`src/rtl/vlog_statmchs_sum3_drv.sv`:
```
// Drives a three-operand summer: accepts a packed operand set, feeds one operand per clock with
// start held high, waits for ready, then presents the captured sum (optional self-check: SUM3_DRV_SELFCHECK_EN).
module vlog_statmchs_sum3_drv #(
    parameter int WIDTH   = 8,
    parameter int NOPS    = 3,
    parameter int TIMEOUT = 16
) (
    input  logic                  clk,
    input  logic                  reset,
    input  logic                  in_valid,
    output logic                  in_ready,
    input  logic [NOPS*WIDTH-1:0] in_ops,
    output logic                  start,
    output logic [WIDTH-1:0]      d,
    input  logic [WIDTH-1:0]      sum_in,
    input  logic                  ready_in,
    output logic                  res_valid,
    input  logic                  res_ready,
    output logic [WIDTH-1:0]      res_sum,
    output logic                  res_timeout,
    output logic                  res_mismatch
);
    localparam int KW = (NOPS > 1) ? $clog2(NOPS) : 1;
    localparam int TW = $clog2(TIMEOUT + 1);

    typedef enum logic [1:0] {IDLE, FEED, WAIT, DONE} state_t;

    state_t           state, state_nxt;
    logic [KW-1:0]    k, k_nxt;
    logic [TW-1:0]    tcnt, tcnt_nxt;
    logic [WIDTH-1:0] ops_q [NOPS];
    logic [WIDTH-1:0] d_nxt, res_sum_nxt;
    logic             in_ready_nxt, start_nxt, res_valid_nxt, res_timeout_nxt, res_mismatch_nxt;
    logic             accept, capture, expire, fault;

    assign accept  = (state == IDLE) && in_valid && in_ready;
    // The summer has not seen start fall yet on the first WAIT cycle, so its ready is stale there.
    assign capture = (state == WAIT) && (tcnt != '0) && ready_in;
    assign expire  = (state == WAIT) && !capture && (tcnt == TW'(TIMEOUT - 1));

`ifdef SUM3_DRV_SELFCHECK_EN
    logic [WIDTH-1:0] exp_sum;

    always_ff @(posedge clk or posedge reset) begin
        if (reset)
            exp_sum <= '0;
        else if (accept)
            exp_sum <= '0;
        else if (state == FEED)
            exp_sum <= exp_sum + d;
    end

    assign fault = capture ? (sum_in != exp_sum) : 1'b1;

    always_ff @(posedge clk) begin
        if ((capture && (sum_in != exp_sum)) || expire)
            $display("sum3_drv mismatch: expected %0d actual %0d timeout %0b",
                     exp_sum, capture ? sum_in : '0, expire);
    end
`else
    assign fault = 1'b0;
`endif

    always_comb begin
        state_nxt        = state;
        k_nxt            = k;
        tcnt_nxt         = tcnt;
        in_ready_nxt     = 1'b0;
        start_nxt        = 1'b0;
        d_nxt            = d;
        res_valid_nxt    = res_valid;
        res_sum_nxt      = res_sum;
        res_timeout_nxt  = res_timeout;
        res_mismatch_nxt = res_mismatch;
        case (state)
            IDLE: begin
                if (accept) begin
                    state_nxt = FEED;
                    start_nxt = 1'b1;
                    d_nxt     = in_ops[WIDTH-1:0];
                    k_nxt     = '0;
                end else begin
                    in_ready_nxt = 1'b1;
                end
            end
            FEED: begin
                if (k == KW'(NOPS - 1)) begin
                    state_nxt = WAIT;
                    tcnt_nxt  = '0;
                end else begin
                    start_nxt = 1'b1;
                    k_nxt     = k + KW'(1);
                    d_nxt     = ops_q[k + KW'(1)];
                end
            end
            WAIT: begin
                if (capture) begin
                    state_nxt        = DONE;
                    res_valid_nxt    = 1'b1;
                    res_sum_nxt      = sum_in;
                    res_timeout_nxt  = 1'b0;
                    res_mismatch_nxt = fault;
                end else if (expire) begin
                    state_nxt        = DONE;
                    res_valid_nxt    = 1'b1;
                    res_sum_nxt      = '0;
                    res_timeout_nxt  = 1'b1;
                    res_mismatch_nxt = fault;
                end else begin
                    tcnt_nxt = tcnt + TW'(1);
                end
            end
            DONE: begin
                if (res_ready) begin
                    state_nxt     = IDLE;
                    res_valid_nxt = 1'b0;
                    in_ready_nxt  = 1'b1;
                end
            end
            default: state_nxt = IDLE;
        endcase
    end

    always_ff @(posedge clk or posedge reset) begin
        if (reset) begin
            state        <= IDLE;
            k            <= '0;
            tcnt         <= '0;
            in_ready     <= 1'b0;
            start        <= 1'b0;
            d            <= '0;
            res_valid    <= 1'b0;
            res_sum      <= '0;
            res_timeout  <= 1'b0;
            res_mismatch <= 1'b0;
        end else begin
            state        <= state_nxt;
            k            <= k_nxt;
            tcnt         <= tcnt_nxt;
            in_ready     <= in_ready_nxt;
            start        <= start_nxt;
            d            <= d_nxt;
            res_valid    <= res_valid_nxt;
            res_sum      <= res_sum_nxt;
            res_timeout  <= res_timeout_nxt;
            res_mismatch <= res_mismatch_nxt;
        end
    end

    always_ff @(posedge clk or posedge reset) begin
        if (reset) begin
            for (int i = 0; i < NOPS; i++)
                ops_q[i] <= '0;
        end else if (accept) begin
            for (int i = 0; i < NOPS; i++)
                ops_q[i] <= in_ops[i*WIDTH +: WIDTH];
        end
    end

endmodule

```
`config.mk`:
```
export PLATFORM = ihp-sg13g2
export DESIGN_NAME = vlog_statmchs_sum3_drv
export DESIGN_NICKNAME = d
export VERILOG_FILES = /design/src/rtl/vlog_statmchs_sum3_drv.sv
export SDC_FILE = /design/constraint.sdc
export NUM_CORES = 1
export LEC_CHECK = 0
export BUFFER_PORTS_ARGS = -buffer_cell sg13g2_buf_2
export CELL_PAD_IN_SITES_DETAIL_PLACEMENT = 2
export CELL_PAD_IN_SITES_GLOBAL_PLACEMENT = 2
export CORE_MARGIN = 18
export CORE_UTILIZATION = 37
export CTS_CLUSTER_DIAMETER = 40
export CTS_CLUSTER_SIZE = 8
export DETAILED_ROUTE_END_ITERATION = 16
export PLACE_DENSITY = 0.79
export SLEW_MARGIN = 20
export SYNTH_ARGS = -nofsm -noshare
export SYNTH_HDL_FRONTEND = slang
export SYNTH_SLANG_ARGS = --single-unit
export TNS_END_PERCENT = 1
```
`constraint.sdc`:
```
create_clock -name clk -period 1.8 [get_ports clk]
set_input_delay 0.27 -clock clk [delete_from_list [all_inputs] [get_ports clk]]
set_output_delay 0.27 -clock clk [all_outputs]
set_load 0.02 [all_outputs]
```
==> results of run 1 <==
placed cells by master, fill, tap and decap left out, drive strengths merged:
cell    count
or3         1
nor3        7
or4         1
a21oi      11
nand3b      1
nand3       2
tielo       1
nand2      17
buf        85
or2         1
nor4        3
nand4       1
inv        37
mux2       24
and2        4
nor2b       5
dfrbpq     53
nor2       15
nand2b      4
a21o        3
o21ai      18
a221oi     12
a22oi       5
cell type report:
class / count / share of cell area, %
multi-input combinational: 135 / 29.95
tie: 1 / 0.1414
clock inverter: 3 / 0.3182
inverter: 34 / 3.607
clock buffer: 9 / 2.546
timing repair buffer: 76 / 12.84
sequential: 53 / 50.60
power breakdown:
group | total, mW | switching, mW | internal [mW]
Sequential | 2.60 | 0.225 | 2.37
Combinational | 1.31 | 0.706 | 0.607
Clock | 0.447 | 0.257 | 0.190
Total | 4.36 | 1.19 | 3.17
routing by layer:
metal	up-vias	GRT usage (%)	share of wire, %	routed length (microns)
Metal1	985	-	-	-
Metal2	863	15.70	56	4981
Metal3	13	9.237	44	3897
Metal4	0	0	0.58	52
Metal5	-	0	0	0
kinds of logic after synthesis:
logic type | synth area share [%]
AO/OA/AOI/OAI | 12.02
multiplexers | 9.682
AND/OR/NAND/NOR | 12.47
flip-flops | 57.73
other | 0.1614
buffers and inverters | 7.947
state kept, by name, summed over array words and instances (netlist names):
register / flops
d: 8
in_ready: 1
k: 2
ops_q: 24
res_sum: 8
res_timeout: 1
res_valid: 1
start: 1
state: 2
tcnt: 5
how the worst max path moves through the flow:
| stage | slack, ps | to | startpoint | cells past startpoint |
|---|---|---|---|---|
| finish | 510 | d[0] | state[0] | 6 |
| global route | 390 | d[0] | state[0] | 6 |
| CTS | 490 | d[0] | state[0] | 6 |
| detailed placement | 530 | d[6] | state[0] | 6 |
| global placement | 580 | d[0] | state[0] | 6 |
| floorplan | 390 | d[0] | reset | 1 |
worst register-to-register path, stage delays in order, from the launching register on:
cell	delay, ps
dfrbpq_1	200
buf_1	160
nor2b_2	190
a22oi_1	210
buf_1	200
a221oi_1	140
a21oi_1	60
==> reports/metrics.yaml, run 1 <==
floorplanning:
  die-area_sq_um: 21390
  fp.coreArea_sq_um: 11630
  start_util_pct: 38.66
  taps: 0
  die_x_microns: 146.3
  dieHeight_microns: 146.3
  rows: 28
  ios: 58
clock_tree:
  htree_levels: 3
  cts_buffer_depth: 2
  cts_setup_buffers: 0
  cts.reportedPaths.clkPinSlew_ps: 50
  clk_latency_ps: 240
  hold_buffers: 0
  cts.repair.resized: 0
  numCtsBuffers: 9
  cts-root-buf: "buf_4"
  clock_sinks: 53
  cts_tree: "built"
timing:
  slew_violations: 0
  rsz0062_at_grt: "false"
  hold_viol_final: 0
  tightest_slew_ps: 320.0
  slew_headroom_pct: 87.24
  tns_ps: 0
  fin_hold_ws_ps: 186.9
  drv_fanout: 0
  fin_ws_ps: 507.9
  fmax_mhz: 773.9
  finalClockSkew_ps: 8.604
  fin_crit_ps: 1292
  period_share_pct: 71.78
  finalSetupViolations: 0
worst_setup_path:
  critical-path-max-stage-delay_ps: 210
  arrival_ps: 1410
  r2r_start: "state[0]"
  reg2reg_slack_ps: 510
  critPathLaunchType: "flip-flop"
  critPathRequiredTime_ps: 1920
  end_kind: "flip-flop"
  timing.critical_path.mode_cell: "buf_1"
  criticalPathCategory: "reg -> reg"
  critPathMaxFanout: 8
  r2r_cells: 6
  critPathBufInv: 2
  crit_path_cell_trace: "buf_1 -> nor2b_2 -> a22oi_1 -> buf_1 -> a221oi_1 -> a21oi_1"
  critPathTopFamily: "compound AO/OA/AOI/OAI gates"
  worstReg2RegEnd: "d[0]"
  cp_slowest_cell: "a22oi_1"
route:
  routed_wl_microns: 8931
  drt_pre_antenna_iters: 4
  vias: 1861
  drt-initial-drc-count: 96
  wl_per_cell_microns: 28.72
  drc: 0
  via_per_inst: 5.984
  ant_nets: 0
synthesis:
  yosysWarnings: 1
  netlist_area_sq_um: 4498
  synth.avg_cell_area_sq_um: 19.22
  yosysTopAreaCellShare_pct: 57.73
  yosys_register_bits: 53
  synth_area_leaders: "dfrbpq_1 (58%), mux2_1 (9.7%), inv_1 (4.1%), a221oi_1 (3.9%), o21ai_1 (3.6%)"
  yosys-top-cells-count: "dfrbpq_1 (53), inv_1 (34), mux2_1 (24)"
  syn-num-nets: 271
  syn_inst: 234
  yosysMostFrequentCell: "dfrbpq_1"
  synth_cell_type_count: 32
  yosysTopAreaCell: "dfrbpq_1"
  synthFlopType: "dfrbpq_1"
  synth_seq_area_share_pct: 57.73
hold_path:
  hold_path_class: "in -> reg"
  hp-start: "sum_in[2]"
  min_path_cells: 3
  whs_endpoint: "res_sum[2]"
global_route:
  gr-total-overflow: 0
  grt_use_total_pct: 6.037
  antenna_found_initial: 0
  grt_pass1_vias: 2144
  grt_max_degree: 9
  grt_pass1_wl_microns: 14260
placed_design:
  dp_hpwl_microns: 6978
  placed_area_sq_um: 4984
  dp_cells: 299
  routabilityCongestion: 0.4861
  io_buffers: 56
  dp_slack_ps: 525.6
layout:
  fin_nets: 347
  multi_input_area_sq_um: 1537
  instances_no_fill: 311
  seq_area_sq_um: 2596
  drive_gt1_share_pct: 24.76
  fill_cells: 766
  n_antenna_cell: 0
  area_delta_synth_final_pct: 14.08
  final_core_util_pct: 44.10
  final_area_sq_um: 5131
power_and_ir_drop:
  ir_worst_vdd_mv: 8.342
  totalPowerFinal_mw: 4.359
  p_leak_nw: 424.8
  power_density_nw_per_um2: 849.6
status:
  outcome: "finished clean"
flow_run:
  cap_violations: 0
Note: power is estimated with default switching activity, not from simulation.
==> run 2: changes to the inputs <==
- CORE_UTILIZATION: 37 -> 33
- PLACE_DENSITY: 0.79 -> 0.75
- clock period: 1.8 -> 1.08 ns (I/O delays scaled with it)
==> reports/metrics.yaml, run 2 (synthesized netlist as in run 1, its figures left out) <==
placed_design:
  dp_hpwl_microns: 7432  # was 6978 microns
  io_buffers: 56  # unchanged
  dp_cells: 310  # was 299
  routabilityCongestion: 0.4852  # was 0.4861
  placed_area_sq_um: 5108  # was 4984 sq um
route:
  drt_pre_antenna_iters: 4  # unchanged
  wl_metal3_microns: 4013  # was 3897 microns
  routed_wl_microns: 9597  # was 8931 microns
  vias: 1956  # was 1861
  drt-initial-drc-count: 100  # was 96
  wl_metal4_microns: 107  # was 52 microns
  metal2Wirelength_microns: 5476  # was 4981 microns
  ant_nets: 0  # unchanged
  wl_per_cell_microns: 29.62  # was 28.72 microns
  drc: 0  # unchanged
  via_per_inst: 6.037  # was 5.984
  highest_layer: "Metal4"  # unchanged
layout:
  area_delta_synth_final_pct: 17.91  # was 14.08%
  largest_reg_flops: 24  # unchanged
  final_area_sq_um: 5303  # was 5131 sq um
  fin_nets: 360  # was 347
  biggestRegsByFlops: "ops_q: 24 flops, d: 8 flops, res_sum: 8 flops"  # unchanged
  n_antenna_cell: 0  # unchanged
  instances_no_fill: 324  # was 311
  drive_gt1_share_pct: 26.85  # was 24.76%
  layout_commonest_cell: "buf_2"  # unchanged
  largest-register: "ops_q"  # unchanged
  final_cell_mix: "buf_2 (61), dfrbpq_1 (52), inv_1 (36)"  # was buf_2 (59), dfrbpq_1 (53), inv_1 (37)
floorplanning:
  die_x_microns: 152.7  # was 146.3 microns
  ios: 58  # unchanged
  start_util_pct: 34.15  # was 38.66%
  taps: 0  # unchanged
  die-area_sq_um: 23330  # was 21390 sq um
  rows: 30  # was 28
  dieHeight_microns: 152.7  # was 146.3 microns
  fp.coreArea_sq_um: 13170  # was 11630 sq um
timing:
  slew_headroom_pct: 90.28  # was 87.24%
  drv_fanout: 0  # unchanged
  finalClockSkew_ps: 5.651  # was 8.604 ps
  tightest_slew_ps: 243.6  # was 320.0 ps
  period_share_pct: 96.18  # was 71.78%
  fmax_mhz: 962.7  # was 773.9 MHz
  rsz0062_at_grt: "true"  # was false
  slew_violations: 0  # unchanged
  hold_viol_final: 0  # unchanged
  finalSetupViolations: 0  # unchanged
  fin_crit_ps: 1039  # was 1292 ps
clock_tree:
  clock_sinks: 53  # unchanged
  cts-root-buf: "buf_4"  # unchanged
  cts_buffer_depth: 2  # unchanged
  cts_tree: "built"  # unchanged
  clk_latency_ps: 240  # about the same
  numCtsBuffers: 9  # unchanged
  cts.reportedPaths.clkPinSlew_ps: 50  # about the same
  htree_levels: 3  # unchanged
  hold_buffers: 0  # unchanged
worst_setup_path:
  criticalPathCategory: "reg -> reg"  # unchanged
  arrival_ps: 1140  # was 1410 ps
  end_kind: "flip-flop"  # unchanged
  critPathMaxFanout: 6  # was 8
  critPathRequiredTime_ps: 1180  # was 1920 ps
  reg2reg_slack_ps: 40  # was 510 ps
  critPathLaunchType: "flip-flop"  # unchanged
global_route:
  gr-total-overflow: 0  # unchanged
  grt_use_total_pct: 5.821  # was 6.037%
  grt_max_degree: 9  # unchanged
  grt_pass1_vias: 2225  # was 2144
  antenna_found_initial: 0  # unchanged
  grt_pass1_wl_microns: 15000  # was 14260 microns
power_and_ir_drop:
  power_density_nw_per_um2: 1411  # was 849.6 nW/um^2
  p_leak_nw: 510.1  # was 424.8 nW
  ir_worst_vdd_mv: 15.38  # was 8.342 mV
status:
  outcome: "finished clean"  # unchanged
hold_path:
  hold_path_class: "in -> reg"  # unchanged
flow_run:
  cap_violations: 0  # unchanged
## run 2: timing repair
action,in CTS,in global routing
resized for setup,0,4
setup buffers,0,2
setup endpoints to repair,0,16
hold endpoints to repair,0,0
## run 2: worst paths after layout
path	start	endpoint	depth (start not counted)
max	state[1]	d[3]	5
min	sum_in[0]	res_sum[0]	3
max reg2reg	state[1]	d[3]	5
min reg2reg	ops_q[18]	ops_q[18]	2
max in group asynchronous	reset	res_sum[2]	4
min in group asynchronous	reset	ops_q[6]	2
## run 2: critical path: stages, from the launching register on
cell      delay [ps]
dfrbpq_1         270
nor2_2           100
a22oi_1          150
buf_1            180
a22oi_1          130
o21ai_1           70
## run 2: layout make-up
type | count | area, sq um
fill | 890 | 7869
sequential | 53 | 2598
multi-input combinational | 135 | 1537
timing repair buffer | 89 | 827.4
inverter | 34 | 186.9
clock buffer | 9 | 130.6
clock inverter | 3 | 16.33
tie | 1 | 7.258
## run 2: where the power goes
group	switching [mW]	internal, mW
sequential	0.377	3.96
clock	0.445	0.316
combinational	1.24	1.15
## run 2: per-stage QoR
stage                     setup TNS [ps]  hold WS, ps  power [mW]  setup slack (ps)  util, %
after floorplan                        0        257.6       5.955             216.8        -
after global placement                 0        273.7       6.616             95.63    38.77
after detailed placement               0        275.6       6.731             18.05    38.77
after CTS                              0        65.05       7.505             1.987    39.89
after global routing              -60.58        48.79       7.950            -24.24    40.26
final                                  0        82.37       7.486             41.25    40.26
## run 2: layer usage
layer   track usage (%)  vias up
Metal1                -     1015
Metal3            8.683       17
Metal2            15.42      924
Metal4                0        0
Metal5                0        -
==> run 3: changes to the inputs <==
- CORE_UTILIZATION: 33 -> 40
- PLACE_DENSITY: 0.75 -> 0.85
- clock period: 1.08 -> 1.3 ns (I/O delays scaled with it)
==> reports/metrics.yaml, run 3 (synthesized netlist as in run 1, its figures left out) <==
status:
  outcome: "finished clean"  # unchanged
clock_tree:
  cts.repair.resized: 0  # unchanged
  cts_setup_buffers: 0  # unchanged
  hold_buffers: 0  # unchanged
  cts-root-buf: "buf_4"  # unchanged
  htree_levels: 3  # unchanged
  cts_tree: "built"  # unchanged
  cts_buffer_depth: 2  # unchanged
  cts.reportedPaths.clkPinSlew_ps: 50  # about the same
  clock_sinks: 53  # unchanged
  clk_latency_ps: 240  # about the same
  numCtsBuffers: 9  # unchanged
global_route:
  gr-total-overflow: 0  # unchanged
  grt_max_degree: 9  # unchanged
  grt_pass1_wl_microns: 14480  # was 15000 microns
  grt_pass1_vias: 2146  # was 2225
  grt_use_total_pct: 6.526  # was 5.821%
  antenna_found_initial: 0  # unchanged
floorplanning:
  die-area_sq_um: 20180  # was 23330 sq um
  start_util_pct: 41.73  # was 34.15%
  die_x_microns: 142.0  # was 152.7 microns
  fp.coreArea_sq_um: 10780  # was 13170 sq um
  taps: 0  # unchanged
  ios: 58  # unchanged
  rows: 27  # was 30
  dieHeight_microns: 142.0  # was 152.7 microns
layout:
  n_antenna_cell: 0  # unchanged
  largest-register: "ops_q"  # unchanged
  fin_nets: 352  # was 360
  drive_gt1_share_pct: 25.63  # was 26.85%
  final_cell_mix: "buf_2 (60), dfrbpq_1 (53), inv_1 (36)"  # was buf_2 (61), dfrbpq_1 (52), inv_1 (36)
  largest_reg_flops: 24  # unchanged
  instances_no_fill: 316  # was 324
  biggestRegsByFlops: "ops_q: 24 flops, d: 8 flops, res_sum: 8 flops"  # unchanged
  area_delta_synth_final_pct: 15.49  # was 17.91%
  layout_commonest_cell: "buf_2"  # unchanged
timing:
  slew_violations: 0  # unchanged
  drv_fanout: 0  # unchanged
  slew_headroom_pct: 87.58  # was 90.28%
  tns_ps: 0  # unchanged
  fin_ws_ps: 162.4  # was 41.25 ps
  fmax_mhz: 879.1  # was 962.7 MHz
  finalSetupViolations: 0  # unchanged
  hold_viol_final: 0  # unchanged
  fin_crit_ps: 1138  # was 1039 ps
  period_share_pct: 87.51  # was 96.18%
  rsz0062_at_grt: "false"  # was true
  tightest_slew_ps: 311.3  # was 243.6 ps
  finalClockSkew_ps: 4.864  # was 5.651 ps
route:
  via_per_inst: 5.943  # was 6.037
  routed_wl_microns: 9189  # was 9597 microns
  drt_pre_antenna_iters: 4  # unchanged
  wl_per_cell_microns: 29.08  # was 29.62 microns
  drc: 0  # unchanged
  ant_nets: 0  # unchanged
  drt-initial-drc-count: 66  # was 100
  vias: 1878  # was 1956
placed_design:
  dp_slack_ps: 204.7  # was 18.05 ps
  dp_cells: 304  # was 310
  dp_hpwl_microns: 7240  # was 7432 microns
  routabilityCongestion: 0.4911  # was 0.4852
  io_buffers: 56  # unchanged
power_and_ir_drop:
  p_leak_nw: 372.5  # was 510.1 nW
  power_density_nw_per_um2: 1172  # was 1411 nW/um^2
  ir_worst_vdd_mv: 13.33  # was 15.38 mV
worst_setup_path:
  critPathTopFamily: "compound AO/OA/AOI/OAI gates"  # unchanged
  critPathMaxFanout: 8  # was 6
  cp_slowest_cell: "dfrbpq_1"  # unchanged
  crit_path_cell_trace: "buf_1 -> mux2_1 -> a221oi_1 -> nor3_1 -> a21o_1"  # was nor2_2 -> a22oi_1 -> buf_1 -> a22oi_1 -> o21ai_1
  end_kind: "flip-flop"  # unchanged
  critPathLaunchType: "flip-flop"  # unchanged
  arrival_ps: 1270  # was 1140 ps
  critical-path-max-stage-delay_ps: 270  # about the same
  critPathBufInv: 1  # unchanged
  criticalPathCategory: "reg -> reg"  # unchanged
  critPathRequiredTime_ps: 1430  # was 1180 ps
flow_run:
  cap_violations: 0  # unchanged
hold_path:
  hold_path_class: "in -> reg"  # unchanged
## run 3: final cells by class
| type | instances | area, sq um |
|---|---|---|
| Timing Repair Buffer | 81 | 720.3 |
| Inverter | 34 | 186.9 |
| Clock buffer | 9 | 130.6 |
| Clock inverter | 3 | 16.33 |
| Sequential cell | 53 | 2596 |
| Tie cell | 1 | 7.258 |
| Fill cell | 669 | 5583 |
| Multi-Input combinational cell | 135 | 1537 |
## run 3: where the power goes
part	total [mW]	internal [mW]	switching, mW
Sequential	3.62	3.29	0.337
Clock	0.620	0.262	0.357
Combinational	1.84	0.859	0.986
## run 3: per-stage QoR
| stage | hold WS [ps] | area (sq um) | util (%) | power, mW |
|---|---|---|---|---|
| after floorplan | 262.5 | 4500 | - | 4.947 |
| after global placement | 272.6 | 5048 | 46.84 | 5.414 |
| after detailed placement | 279.9 | 5048 | 46.84 | 5.513 |
| after CTS | 105.3 | 5195 | 48.20 | 6.147 |
| after global routing | 98.16 | 5195 | 48.20 | 6.441 |
| final | 112.1 | 5195 | 48.20 | 6.088 |
## run 3: final timing paths
kind                       cells after the start       from         end  slack (ps)
max                                            5       k[1]        d[7]         160
min                                            3  sum_in[3]  res_sum[3]         110
max reg2reg                                    5       k[1]        d[7]         160
min reg2reg                                    2  ops_q[18]   ops_q[18]         290
max in group asynchronous                      4      reset   ops_q[16]         710
min in group asynchronous                      2      reset  res_sum[4]         220
## run 3: worst register-to-register path: stages (launching register included)
cell,delay (ps)
dfrbpq_1,270
buf_1,170
mux2_1,190
a221oi_1,190
nor3_1,90
a21o_1,110
## run 3: metal layers
layer	routed length (microns)	GRT usage (%)	up-vias
Metal3	3608	9.392	6
Metal4	31	0	0
Metal2	5549	17.70	870
Metal5	0	0	-
Metal1	-	-	1002
